<file path="src/rtl/pm_pkg.sv">
// Shared definitions for the serial-parallel multiplier family:
// controller states, size limits and the run-counter width helper.
package pm_pkg;

    localparam int MAX_SIZE = 64;

    typedef enum logic [1:0] {
        IDLE = 2'd0,
        RUN  = 2'd1,
        FIX  = 2'd2,
        DONE = 2'd3
    } state_t;

    function automatic int cntWidth(input int size);
        return $clog2(2 * size + 1);
    endfunction

endpackage

</file>
<file path="src/rtl/spm_core.sv">
// Bit-serial carry-save multiplier array: parallel x, serial y (LSB first),
// one product bit per cycle on p, LSB first.
module spm_core #(
    parameter int SIZE = 32
) (
    input  logic            clk,
    input  logic            rst,
    input  logic            clr,
    input  logic [SIZE-1:0] x,
    input  logic            y,
    output logic            p
);

    logic [SIZE-1:0] sum_q, sum_d;
    logic [SIZE-1:0] carry_q, carry_d;
    logic [SIZE-1:0] partialProd;
    logic [SIZE-1:0] cellSum;
    logic [SIZE-1:0] cellCarry;

    // Each cell adds its partial-product bit to its held sum and carry. Cell 0's
    // sum leaves as the product bit; the sums move down one cell (the frame
    // halves) while each carry stays in its cell, now at the right weight.
    always_comb begin
        partialProd = y ? x : '0;
        cellSum     = partialProd ^ sum_q ^ carry_q;
        cellCarry   = (partialProd & sum_q) | (partialProd & carry_q) | (sum_q & carry_q);
        sum_d       = {1'b0, cellSum[SIZE-1:1]};
        carry_d     = cellCarry;
        p           = cellSum[0];
    end

    always_ff @(posedge clk or posedge rst) begin
        if (rst) begin
            sum_q   <= '0;
            carry_q <= '0;
        end else if (clr) begin
            sum_q   <= '0;
            carry_q <= '0;
        end else begin
            sum_q   <= sum_d;
            carry_q <= carry_d;
        end
    end

endmodule

</file>
<file path="src/rtl/spm_mul_hs.sv">
// Serial-parallel multiplier with valid/ready handshake, signed mode and abort.
// Operands are reduced to magnitudes, multiplied bit-serially, then negated if needed.
module spm_mul_hs
    import pm_pkg::*;
#(
    parameter int SIZE  = 32,
    parameter int CNT_W = cntWidth(SIZE)
) (
    input  logic              clk,
    input  logic              rst,
    input  logic              in_valid,
    output logic              in_ready,
    input  logic              signed_mode,
    input  logic [SIZE-1:0]   mc,
    input  logic [SIZE-1:0]   mp,
    input  logic              abort,
    output logic              out_valid,
    input  logic              out_ready,
    output logic [2*SIZE-1:0] p,
    output logic              busy
);

    localparam logic [CNT_W-1:0]  LAST_CNT = CNT_W'(2 * SIZE - 1);
    localparam logic [SIZE-1:0]   OP_ONE   = SIZE'(1);
    localparam logic [2*SIZE-1:0] P_ONE    = (2 * SIZE)'(1);

    state_t            state_q, state_d;
    logic [CNT_W-1:0]  cnt_q, cnt_d;
    logic [SIZE-1:0]   mc_q, mc_d;
    logic [SIZE-1:0]   mp_q, mp_d;
    logic              neg_q, neg_d;
    logic [2*SIZE-1:0] p_q, p_d;

    logic              accept;
    logic              coreClr;
    logic              coreY;
    logic              coreP;
    logic [SIZE-1:0]   mcAbs;
    logic [SIZE-1:0]   mpAbs;

    assign in_ready  = (state_q == IDLE) || ((state_q == DONE) && out_ready);
    assign accept    = in_valid && in_ready && !abort;
    assign out_valid = (state_q == DONE);
    assign busy      = (state_q == RUN) || (state_q == FIX);
    assign p         = p_q;

    // The most negative operand maps to 2^(SIZE-1), which still fits unsigned.
    assign mcAbs = (signed_mode && mc[SIZE-1]) ? (~mc + OP_ONE) : mc;
    assign mpAbs = (signed_mode && mp[SIZE-1]) ? (~mp + OP_ONE) : mp;

    // The core sees zeros outside RUN, so it idles at its cleared state.
    assign coreY = (state_q == RUN) && mp_q[0];

    spm_core #(
        .SIZE (SIZE)
    ) u_core (
        .clk (clk),
        .rst (rst),
        .clr (coreClr),
        .x   (mc_q),
        .y   (coreY),
        .p   (coreP)
    );

    // Abort wins over everything; an accept in DONE reloads straight into RUN.
    always_comb begin
        state_d = state_q;
        cnt_d   = cnt_q;
        mc_d    = mc_q;
        mp_d    = mp_q;
        neg_d   = neg_q;
        p_d     = p_q;
        coreClr = 1'b0;

        if (abort) begin
            state_d = IDLE;
            coreClr = 1'b1;
        end else if (accept) begin
            state_d = RUN;
            cnt_d   = '0;
            mc_d    = mcAbs;
            mp_d    = mpAbs;
            neg_d   = signed_mode && (mc[SIZE-1] ^ mp[SIZE-1]);
            p_d     = '0;
            coreClr = 1'b1;
        end else begin
            unique case (state_q)
                IDLE: ;
                RUN: begin
                    mp_d  = {1'b0, mp_q[SIZE-1:1]};
                    p_d   = {coreP, p_q[2*SIZE-1:1]};
                    cnt_d = cnt_q + 1'b1;
                    if (cnt_q == LAST_CNT) begin
                        state_d = FIX;
                    end
                end
                FIX: begin
                    if (neg_q) begin
                        p_d = ~p_q + P_ONE;
                    end
                    state_d = DONE;
                end
                DONE: begin
                    if (out_ready) begin
                        state_d = IDLE;
                    end
                end
                default: state_d = IDLE;
            endcase
        end
    end

    always_ff @(posedge clk or posedge rst) begin
        if (rst) begin
            state_q <= IDLE;
            cnt_q   <= '0;
            mc_q    <= '0;
            mp_q    <= '0;
            neg_q   <= 1'b0;
            p_q     <= '0;
        end else begin
            state_q <= state_d;
            cnt_q   <= cnt_d;
            mc_q    <= mc_d;
            mp_q    <= mp_d;
            neg_q   <= neg_d;
            p_q     <= p_d;
        end
    end

endmodule

</file>
<file path="config.mk">
export PLATFORM = ihp-sg13g2
export DESIGN_NAME = spm_mul_hs
export DESIGN_NICKNAME = d
export VERILOG_FILES = /design/src/rtl/pm_pkg.sv /design/src/rtl/spm_core.sv /design/src/rtl/spm_mul_hs.sv
export SDC_FILE = /design/constraint.sdc
export NUM_CORES = 1
export LEC_CHECK = 0
export BUFFER_PORTS_ARGS = -buffer_cell sg13g2_buf_2
export CORE_ASPECT_RATIO = 0.7
export CORE_UTILIZATION = 39
export CTS_BUF_LIST = sg13g2_buf_4 sg13g2_buf_8
export DETAILED_ROUTE_END_ITERATION = 10
export PLACE_DENSITY = 0.66
export SYNTH_ARGS = -nofsm -noshare
export SYNTH_HDL_FRONTEND = slang
export SYNTH_SLANG_ARGS = --single-unit
export TNS_END_PERCENT = 10
</file>
<file path="constraint.sdc">
create_clock -name clk -period 5 [get_ports clk]
set_clock_uncertainty 0.05 [all_clocks]
set_input_delay 0.5 -clock clk [delete_from_list [all_inputs] [get_ports clk]]
set_output_delay 0.5 -clock clk [all_outputs]
set_load 0.005 [all_outputs]
</file>
# Word level (Yosys, flattened, before mapping)
# Index checks and enable logic that the tools add are counted.
# W data, S select, Z words.
[totals]
mem_count = 0
ramBits = 0
wordCells = 68
in_bits = 70
register_bits = 201
output_inout_bits = 67
latchBits = 0
rom_bits = 0
[op_classes]
n_mul = 0
shifts = 0
n_bitwise = 12
n_div = 0
muxes = 19
n_eq_ne = 7
reduce_logical = 18
add_sub_neg = 4
order_cmp = 0
[op_table]
columns = ["operator", "count"]
rows = [
  ["$mux W32", 6],
  ["$mux W64", 2],
  ["$pmux W64 S2", 1],
  ["$add A32 B1 Y32 const B", 2],
  ["$add A64 B1 Y64 const B", 1],
  ["$not A32 Y32", 2],
  ["$not A64 Y64", 1],
  ["$or A32 B32 Y32", 2],
  ["$and A31 B32 Y32", 1],
  ["$and A32 B31 Y32", 1],
  ["$and A32 B32 Y32", 1],
  ["$xor A32 B31 Y32", 1],
  ["$xor A32 B32 Y32", 1],
  ["$mux W31", 1],
  ["$mux W7", 2],
  ["$mux W2", 4],
  ["$add A7 B1 Y7 const B", 1],
  ["$eq A7 B6 Y1 const B", 1],
  ["$logic_and A1 B1 Y1", 7],
  ["$pmux W2 S3", 1],
  ["$reduce_and A3 Y1", 2],
  ["$reduce_bool A5 Y1", 1],
  ["$eq A2 B2 Y1 const B", 2],
  ["$ne A4 B2 Y1 const B", 1],
  ["other kinds (12)", 15],
]

# Longest topological paths before layout
# Gate-level depths: netlist of the first run.
[logic_depth]
ltp_word = 8
ltp_mapped = 10
ltp_nobuf = 6

# By module
# From an unflattened synthesis of the first run, not the netlist that was laid out.
[hier_totals]
cells_unflattened = 1385
area_unflattened_um2 = 21429.2
[modules_own_cells]
columns = ["mod", "instances", "cells_each", "seq_area_each_um2", "area_per_inst_um2"]
rows = [
  ["spm_mul_hs", 1, 1089, 6760.5, 15768.3],
  ["spm_core", 1, 296, 3086.3, 5660.9],
]

# Worst setup path before layout of the first run
# Ideal clock, no wire load.
[synth_timing]
path_type = "in2reg"
start = "input port mp[0]"
end = "register mp_q[30]"
setup_time_ps = 119
path_buffers = 2
required_time_ps = 4831
path_stages = 8
setup_slack_ps = 3311
arrival_ps = 1520
cell_sequence = "or4_1 > buf_4 > or3_1 > buf_4 > nor3_2 > nand3_1 > mux2_1 > a21o_1"
[synth_between]
elab_chain_cells = 4
[synth_lines]
columns = ["item", "line_no", "source"]
rows = [
  ["start: declaration", "spm_mul_hs.sv:15", "input logic [SIZE-1:0] mp,"],
  ["$not A32 Y32", "spm_mul_hs.sv:49", "assign mpAbs = (signed_mode && mp[SIZE-1]) ? (~mp + OP_ONE) : mp;"],
  ["$add A32 B1 Y32", "spm_mul_hs.sv:49", ""],
  ["$mux W32", "spm_mul_hs.sv:49", ""],
  ["$mux W32", "spm_mul_hs.sv:78", "end else if (accept) begin"],
  ["end signal: assignment", "spm_mul_hs.sv:125", "mp_q <= mp_d;"],
  ["end: declaration", "spm_mul_hs.sv:30", "logic [SIZE-1:0] mp_q, mp_d;"],
]
# No other way between the ends.
# A chain may end at the register's enable or synchronous reset.

# Final worst setup path of the first run
[layout_timing]
start = "register state_q[0]"
end = "register mp_q[17]"
[layout_between]
elab_chain_cells = 7
word_cells_on_any_way = 10
cone_classes = "2 x eq/ne; 1 x mux; 7 x reduce/logical"
[layout_lines]
columns = ["item", "line_no", "source"]
rows = [
  ["start: declaration", "spm_mul_hs.sv:27", "state_t state_q, state_d;"],
  ["start signal: assignment", "spm_mul_hs.sv:122", "state_q <= state_d;"],
  ["$eq A2 B2 Y1", "spm_mul_hs.sv:41", "assign in_ready = (state_q == IDLE) || ((state_q == DONE) && out_ready);"],
  ["$logic_and A1 B1 Y1", "spm_mul_hs.sv:41", ""],
  ["$logic_or A1 B1 Y1", "spm_mul_hs.sv:41", ""],
  ["$logic_and A1 B1 Y1 (2 in series)", "spm_mul_hs.sv:42", "assign accept = in_valid && in_ready && !abort;"],
  ["$reduce_bool A2 Y1 (no line)", "n/a", ""],
  ["$reduce_and A2 Y1 (no line)", "n/a", ""],
]
# Parallel ways exist; a longest one is shown, timed or not.

==> results of run 1 <==
==> cell type report <==
class	count	area, um^2	area share (%)
sequential	201	9850	42.5
inverter	35	191	0.823
timing repair buffer	266	2180	9.40
multi-input combinational	1008	10100	43.8
clock inverter	2	23.6	0.102
clock buffer	33	778	3.36
==> worst register-to-register path, stage by stage (launching register included) <==
cell,delay (ns)
dfrbpq_1,0.19
buf_1,0.14
nand2b_1,0.19
nor2_1,0.25
buf_1,0.20
buf_1,0.18
buf_1,0.19
buf_1,0.17
buf_1,0.18
a22oi_1,0.13
nand4_1,0.08
==> kinds of logic after synthesis <==
family / share of synthesized area, %
simple gates: 24.4
compound gates: 15.0
flops: 46.3
buf+inv: 6.09
xor+xnor: 7.85
mux: 0.426
==> worst min-delay path by stage <==
stage / from / endpoint / depth (start not counted)
2_1_floorplan: mc_q[10]$_DFFE_PP0P_ / mc_q[10]$_DFFE_PP0P_ / 2
3_3_place_gp: mc_q[2]$_DFFE_PP0P_ / mc_q[2]$_DFFE_PP0P_ / 2
3_5_place_dp: mc_q[19]$_DFFE_PP0P_ / mc_q[19]$_DFFE_PP0P_ / 2
4_1_cts: mc_q[2]$_DFFE_PP0P_ / mc_q[2]$_DFFE_PP0P_ / 2
5_1_grt: mc_q[2]$_DFFE_PP0P_ / mc_q[2]$_DFFE_PP0P_ / 2
6_report: mc_q[25]$_DFFE_PP0P_ / mc_q[25]$_DFFE_PP0P_ / 2
==> metal layers <==
layer	vias to the layer above	share of wire, %
Metal1	5240	-
Metal2	4599	51
Metal3	120	48
Metal4	4	0.89
Metal5	-	0.032
==> metrics by stage <==
| step | cell area (um^2) | util, % | cells | power [mW] |
|---|---|---|---|---|
| 2_1_floorplan | 21300 | - | 1361 | 2.96 |
| 3_3_place_gp | 22400 | 41.6 | 1510 | 3.10 |
| 3_5_place_dp | 22400 | 41.6 | 1510 | 3.11 |
| 4_1_cts | 23200 | 43.1 | 1545 | 4.01 |
| 5_1_grt | 23200 | 43.1 | 1545 | 4.16 |
| 6_report | 23200 | 43.1 | 1545 | 4.01 |
==> power groups by stage <==
stage	clock (mW)	combinational, mW	sequential, mW
CTS	0.918	0.627	2.47
detailed placement	0	0.624	2.49
finish	0.910	0.629	2.47
global placement	0	0.608	2.49
global route	0.982	0.699	2.48
floorplan	0	0.481	2.48
==> cells in the mapped netlist (15+ instances only) <==
master | number | area [um^2]
dfrbpq_1 | 201 | 9850
o21ai_1 | 161 | 1460
nand2_1 | 139 | 1010
nor2_1 | 106 | 769
a21oi_1 | 74 | 671
buf_1 | 65 | 472
nand3_1 | 64 | 581
a22oi_1 | 62 | 673
xnor2_1 | 61 | 885
xor2_1 | 54 | 784
nor3_1 | 53 | 481
and2_1 | 44 | 399
inv_1 | 35 | 191
buf_2 | 29 | 263
a221oi_1 | 19 | 276
buf_4 | 19 | 276
nand2b_1 | 18 | 163
nand4_1 | 18 | 196
or2_1 | 18 | 163
or4_1 | 18 | 261
or3_1 | 15 | 191
==> sequential cells by signal, indices dropped and copies added (netlist names) <==
register / count
mc_q: 32
neg_q: 1
p: 64
u_core.sum_q: 31
state_q: 2
u_core.carry_q: 32
cnt_q: 7
mp_q: 32
==> results.cfg, run 1 <==
[outcome]
status = finished clean

[cells_and_area]
area_growth_pct = 8.81
final_common_cell = dfrbpq_1
finalNetCount = 1613
fillers = 3315
mostFrequentLayoutCells = 201 x dfrbpq_1, 161 x o21ai_1, 139 x nand2_1
n_antenna_cell = 0
drive_gt1_share_pct = 12.9

[sta]
setup_viol_count_final = 0
rsz0062_at_grt = false
drv_fanout = 0
setup_slack_ns = 2.93
setup_tns_ns = 0
post-route-period-util_pct = 41.4
hold_violations = 0
relSlewSlack_pct = 79.8
max_freq_mhz = 483
whs_ns = 0.234
tightest_slew_ns = 0.508
finalMaxSlewViolations = 0
fin_crit_ns = 2.07

[routing]
wl_metal3_mm = 21.0
ant_nets = 0
wl_metal2_mm = 22.1
finalWirelength_mm = 43.5
wl_metal4_um = 386
drc_errors = 0
post_drt_wl_per_cell_um = 28.2
dr.pass1.iters = 4
vias = 9963
drt_iter0_drc = 514
via_per_inst = 6.45

[global_route]
grt-ovfl-total = 0
use_metal4_pct = 0.0349
grt_pass1_wl_mm = 68.4
grt-busiest-layer = Metal2
grt_pass1_vias = 10382
antenna_found_initial = 0
use_metal2_pct = 17.1
grt_max_degree = 9
grt_usage_pct = 7.66
use_metal3_pct = 13.7

[synthesis]
seq_area_frac_synth_pct = 46.3
yosys_warnings = 1
synth_nets = 1431
ys_types = 34
synthCells = 1361
syn_area_um2 = 21300
synth_seq_cells = 201
synth_area_per_cell_um2 = 15.6
synth_top_flop_cell = dfrbpq_1

[setup_path]
worstSetupStartpoint = state_q[0]$_DFFE_PP0P_
crit_buf_inv = 6
crit_path_end_kind = register
worstSetupPathDepth = 10
cp.required_ns = 5.09
slowest_delay_ns = 0.25
path_class = register to register
rr_worst_depth = 10
worst_r2r_endpoint = mp_q[17]$_DFFE_PP0P_
crit_end = mp_q[17]$_DFFE_PP0P_
critPathTopFamily = buffers and inverters
worst_path_most_repeated_cell = buf_1
arrival_ns = 2.16
start_kind = register
r2r_setup_slack_ns = 2.93
cp_cell_sequence = buf_1, nand2b_1, nor2_1, buf_1, buf_1, buf_1, buf_1, buf_1, a22oi_1, nand4_1
path_max_fanout = 8
cpMaxStageDelayCell = nor2_1
regToRegStartpoint = state_q[0]$_DFFE_PP0P_

[clock_network]
cts_buffer_depth = 3
cts_hold_buf = 0
cts_buffers = 31
worst_setup_hold_path_clk_slew_ns = 0.03
cts.repair.resized = 0
insertion_delay_ns = 0.28
cts-root-buf = buf_8
clock-sinks = 201
cts_post_setup_buffers_inserted = 0
h-tree-depth = 2
tritoncts = done

[die]
initial_utilization_pct = 39.6
io_pins = 137
num_rows = 51
die_x_um = 314
core_um2 = 53800
die_y_um = 230
n_tap_cell = 0
die_area_um2 = 72400

[placement]
preCtsSetupSlack_ns = 2.80
port_buffers = 136
dp_hpwl_mm = 33.8
gp_congestion = 0.527

[power_and_ir_drop]
power_frac_seq_pct = 61.6
p_int_mw = 3.10
p_sw_share_pct = 22.5
ir_drop_uv = 1830
power.switching_mw = 0.903
power_density_nw_per_um2 = 173
pwr-share-clk_pct = 22.7
p_leak_nw = 2010
pwr-share-comb_pct = 15.7

[min_path]
hold_class = register to register

[run]
cap_violations = 0
Power figures use the tool's default switching activity.
==> inputs of run 2 (changes only) <==
ABC_AREA = 1   (was not set)
clock period = 2.1 ns   (was 5 ns; I/O delays follow)
==> run 2 against run 1 <==
Compared with the run above: the flow now finishes with violations (setup timing); worst setup slack got worse by 3.5 ns; area after synthesis fell by 7.7%; first-iteration DRC count fell by 20%; sequential cell count unchanged; maximum frequency shrank 23%; clock-buffer cell count unchanged; synthesized cell count is 2.3% lower.
==> results.cfg, run 2 <==
[outcome]
status = finished with violations
violations = setup timing

[synthesis]
synth_top_flop_cell = dfrbpq_1
synth_area_per_cell_um2 = 14.8
seq_area_frac_synth_pct = 50.2
yosysTopAreaCell = dfrbpq_1
yosys-top-cells-area = dfrbpq_1 50%, nand2_1 10%, nor2_1 5.4%, a22oi_1 4.6%, a21oi_1 4.6%
synth_nets = 1400
synth_seq_cells = 201
yosys_warnings = 1
synth_most_common_cell = nand2_1
ys_types = 28
synth_common_cells = 278 x nand2_1, 201 x dfrbpq_1, 147 x nor2_1
synth_top_area_share_pct = 50.2
synthCells = 1330
syn_area_um2 = 19600

[clock_network]
cts_buffer_depth = 3
cts_buffers = 31
worst_setup_hold_path_clk_slew_ns = 0.03
insertion_delay_ns = 0.28
clock-sinks = 201
cts-root-buf = buf_8
h-tree-depth = 2
tritoncts = done
cts_hold_buf = 0

[cells_and_area]
drive_gt1_share_pct = 16.5
n_antenna_cell = 0
finalNetCount = 1776
mostFrequentLayoutCells = 255 x nand2_1, 236 x buf_1, 201 x dfrbpq_1
area_growth_pct = 20.0
final_common_cell = nand2_1
largest_reg_flops = 64

[sta]
whs_ns = 0.0595
tightest_slew_ns = 0.322
hold_violations = 0
finalMaxSlewViolations = 0
setup_viol_count_final = 54
max_freq_mhz = 374
rsz0062_at_grt = true
post-route-period-util_pct = 127
drv_fanout = 0
relSlewSlack_pct = 87.2
setup_slack_ns = -0.574
fin_crit_ns = 2.67

[die]
core_um2 = 49600
num_rows = 49
die_x_um = 303
initial_utilization_pct = 39.6
die_y_um = 223
io_pins = 137
die_area_um2 = 67500
n_tap_cell = 0

[routing]
post_drt_wl_per_cell_um = 23.7
dr.pass1.iters = 4
drt_iter0_drc = 410
via_per_inst = 5.81
finalWirelength_mm = 40.5
wl_metal4_um = 890
vias = 9919
top_layer_used = Metal4
wl_metal2_mm = 21.0
wl_metal3_mm = 18.6
drc_errors = 0
ant_nets = 0

[global_route]
grt-ovfl-total = 0
grt_max_degree = 9
grt_usage_pct = 7.68
grt_pass1_wl_mm = 63.2
antenna_found_initial = 0
grt_pass1_vias = 10150

[run]
cap_violations = 0

[setup_path]
start_kind = register
worstSetupStartpoint = p[1]$_DFFE_PP0P_
slowest_delay_ns = 0.18
crit_path_end_kind = register
arrival_ns = 2.77
cp_cell_sequence = nor2_2, nand4_1, nor3_2, nand4_1, nor3_2, nand4_1, nor3_2, nand4_1, buf_4, nor3_2, nand4_1, nor3_2, nand4_1, buf_4, nor2b_2, nand3_1, nand2_1, nand3_1, a21oi_1
worst_path_most_repeated_cell = nand4_1
path_class = register to register
cpMaxStageDelayCell = dfrbpq_1
cp.required_ns = 2.20
path_max_fanout = 6
regToRegStartpoint = p[1]$_DFFE_PP0P_

[placement]
port_buffers = 136
gp_congestion = 0.499
dp_hpwl_mm = 31.5

[power_and_ir_drop]
p_leak_nw = 1730
ir_drop_uv = 8290
power_density_nw_per_um2 = 562
power_mw = 13.3

[min_path]
hold_class = primary input to register
min-delay-start = abort
## run 2: timing repair
item | in CTS | in global routing
setup endpoints to repair | 50 | 98
pin swaps | 2 | 19
setup buffers | 4 | 16
resized for setup | 17 | 74
## run 2: cell type report
| cell class | instances | area [um^2] |
|---|---|---|
| inverter | 119 | 693 |
| clock inverter | 2 | 23.6 |
| sequential | 201 | 9850 |
| multi-input combinational | 951 | 8860 |
| fill | 2991 | 26000 |
| clock buffer | 33 | 778 |
| timing repair buffer | 402 | 3360 |
## run 2: kinds of logic after synthesis
| family | share of synthesized area, % |
|---|---|
| DFF | 50.2 |
| buffers and inverters | 5.73 |
| muxes | 0.0924 |
| AOI/OAI and AO/OA | 12.5 |
| xor gates and xnor gates | 6.66 |
| and+or+nand+nor | 24.9 |
## run 2: path summary, 6_finish.rpt
kind                                         endpoint  slack, ns  cells past startpoint
setup / recovery                    p[57]$_DFFE_PP0P_      -0.57                     19
hold / removal                 state_q[0]$_DFFE_PP0P_       0.06                      2
setup reg to reg                    p[57]$_DFFE_PP0P_      -0.57                     19
hold reg to reg            u_core.sum_q[30]$_DFF_PP0_       0.24                      2
max in group asynchronous           p[40]$_DFFE_PP0P_       1.22                      5
min in group asynchronous           p[58]$_DFFE_PP0P_       0.28                      3
## run 2: critical path, delay by kind of cell, from the launching register on
kind	cells	cell delay, ns
AOI/OAI and AO/OA	1	0.09
DFF	1	0.18
and+or+nand+nor	16	1.99
buffers and inverters	2	0.23
## run 2: metal layers
layer   up-vias  global-route usage, %
Metal3      139                   13.0
Metal4        0                      0
Metal1     5271                      -
Metal2     4509                   18.3
Metal5        -                      0
## run 2: report_power, final
group	switching, mW	internal (mW)
logic	2.10	1.56
clock network	0.999	1.17
registers	0.538	6.89
## run 2: per-stage QoR
stage	instance area, um^2	cells	setup WS, ns	util, %	setup TNS [ns]
after detailed placement	22200	1653	-0.747	44.8	-22.70
after global routing	23600	1708	-0.803	47.5	-32.10
after global placement	22200	1653	-0.692	44.8	-18.39
final	23600	1708	-0.574	47.5	-19.15
after floorplan	19600	1330	-0.551	-	-15.13
after CTS	23100	1692	-0.504	46.6	-15.26
==> inputs of run 3 (changes only) <==
PLACE_DENSITY = not set   (was 0.66)
==> run 3 against run 2 <==
Compared with the run above: the run still ends with setup timing unresolved; die area unchanged; sequential share of layout area decreased by 0.27 points; global-route usage about the same; power increased by 1.2%; sequential power about the same; final area increased by 0.65%; worst setup slack got worse by 0.054 ns; routed wire length decreased by 1.3%; non-clock buffer count increased by 33; clock-buffer cell count unchanged; final cell count increased by 1.9%; critical endpoint is now p[54]$_DFFE_PP0P_.
==> results.cfg, run 3 (synthesis results as in run 2) <==
[outcome]
status = finished with violations
violations = setup timing

[routing]
drt_iter0_drc = 366
drc_errors = 0
wl_metal3_mm = 18.4
wl_metal4_um = 853
post_drt_wl_per_cell_um = 23.0
finalWirelength_mm = 40.0
vias = 9941
ant_nets = 0
dr.pass1.iters = 4
via_per_inst = 5.71
wl_metal2_mm = 20.7

[sta]
setup_slack_ns = -0.628
rsz0062_at_grt = true
tightest_slew_ns = 0.426
setup_viol_count_final = 57
max_freq_mhz = 367
drv_fanout = 0
whs_ns = 0.0856
post-route-period-util_pct = 130
relSlewSlack_pct = 83.0
hold_violations = 0
finalMaxSlewViolations = 0
fin_crit_ns = 2.73

[global_route]
grt_pass1_wl_mm = 63.7
grt_max_degree = 9
grt_pass1_vias = 10223
use_metal4_pct = 0.0521
use_metal2_pct = 18.1
grt_usage_pct = 7.65
grt-ovfl-total = 0
use_metal3_pct = 13.0
antenna_found_initial = 0
grt-busiest-layer = Metal2

[min_path]
hold_class = primary input to register

[setup_path]
slowest_delay_ns = 0.18
start_kind = register
arrival_ns = 2.83
path_class = register to register
cp_cell_sequence = nor2_2, nand4_1, nor3_2, nand4_1, buf_2, nor3_2, nand4_1, nor3_2, nand4_1, buf_2, nor3_2, nand4_1, nor3_2, nand4_1, buf_4, nor2b_2, buf_1, buf_1, buf_1, nand3b_1, a22oi_1
critPathTopFamily = simple AND/OR/NAND/NOR gates
worst_path_most_repeated_cell = nand4_1
cp.required_ns = 2.20
crit_buf_inv = 6
crit_path_end_kind = register
r2r_setup_slack_ns = -0.63
path_max_fanout = 7
cpMaxStageDelayCell = dfrbpq_1

[cells_and_area]
mostFrequentLayoutCells = 270 x buf_1, 255 x nand2_1, 201 x dfrbpq_1
finalNetCount = 1809
area_growth_pct = 20.8
fillers = 3020
n_antenna_cell = 0
drive_gt1_share_pct = 16.4
largest_reg_flops = 64
final_common_cell = buf_1

[clock_network]
cts_buffer_depth = 3
insertion_delay_ns = 0.27
cts-root-buf = buf_8
cts_buffers = 31
clock-sinks = 201
worst_setup_hold_path_clk_slew_ns = 0.03
h-tree-depth = 2
cts_hold_buf = 0
tritoncts = done

[die]
core_um2 = 49600
n_tap_cell = 0
die_area_um2 = 67500
io_pins = 137
die_y_um = 223
num_rows = 49
die_x_um = 303
initial_utilization_pct = 39.6

[power_and_ir_drop]
power_frac_seq_pct = 55.3
pwr-share-comb_pct = 28.7
power.switching_mw = 3.68
ir_drop_uv = 12100
pwr-share-clk_pct = 16.0
power_density_nw_per_um2 = 566
p_leak_nw = 1720
p_sw_share_pct = 27.4
p_int_mw = 9.74
power_mw = 13.4

[placement]
gp_congestion = 0.497
port_buffers = 136
preCtsSetupSlack_ns = -0.826
dp_hpwl_mm = 30.7

[run]
cap_violations = 0
-- run 3: what timing repair did --
action,4_1_cts,5_1_grt
gates cloned,0,0
setup buffers,44,25
resized for setup,39,54
pin swaps,22,30
setup endpoints to repair,70,115
-- run 3: per-layer routing --
metal	vias to the layer above	part of all wire, %
Metal1	5334	-
Metal2	4479	52
Metal3	128	46
Metal4	0	2.1
Metal5	-	0
-- run 3: area by class of cell --
| class | count | area, um^2 | share of cell area, % |
|---|---|---|---|
| sequential | 201 | 9850 | 41.5 |
| clock inverter | 2 | 23.6 | 0.0994 |
| timing repair buffer | 435 | 3510 | 14.8 |
| inverter | 119 | 688 | 2.90 |
| multi-input combinational | 951 | 8870 | 37.4 |
| clock buffer | 33 | 778 | 3.28 |
-- run 3: per-stage QoR --
stage / std cells / instance area, um^2 / TNS, ns / util [%]
floorplan: 1330 / 19600 / -15.13 / -
global placement: 1654 / 22200 / -20.46 / 44.8
global route: 1741 / 23700 / -39.02 / 47.8
CTS: 1733 / 23500 / -19.00 / 47.3
finish: 1741 / 23700 / -23.22 / 47.8
detailed placement: 1654 / 22200 / -25.51 / 44.8
-- run 3: power by group through the flow --
| stage | clock network (mW) | logic (mW) | registers, mW |
|---|---|---|---|
| detailed placement | 0 | 3.61 | 7.46 |
| global route | 2.33 | 4.38 | 7.53 |
| floorplan | 0 | 2.22 | 7.39 |
| finish | 2.14 | 3.85 | 7.43 |
| global placement | 0 | 3.53 | 7.45 |
| CTS | 2.19 | 3.92 | 7.42 |
-- run 3: worst paths after layout --
kind / cells past startpoint / from / to
worst max-delay path: 21 / p[1]$_DFFE_PP0P_ / p[54]$_DFFE_PP0P_
worst min-delay path: 2 / abort / state_q[0]$_DFFE_PP0P_
worst max register to register: 21 / p[1]$_DFFE_PP0P_ / p[54]$_DFFE_PP0P_
worst min register to register: 2 / u_core.carry_q[31]$_DFF_PP0_ / u_core.sum_q[30]$_DFF_PP0_
max in group asynchronous: 5 / rst / mp_q[25]$_DFFE_PP0P_
min in group asynchronous: 2 / rst / p[62]$_DFFE_PP0P_
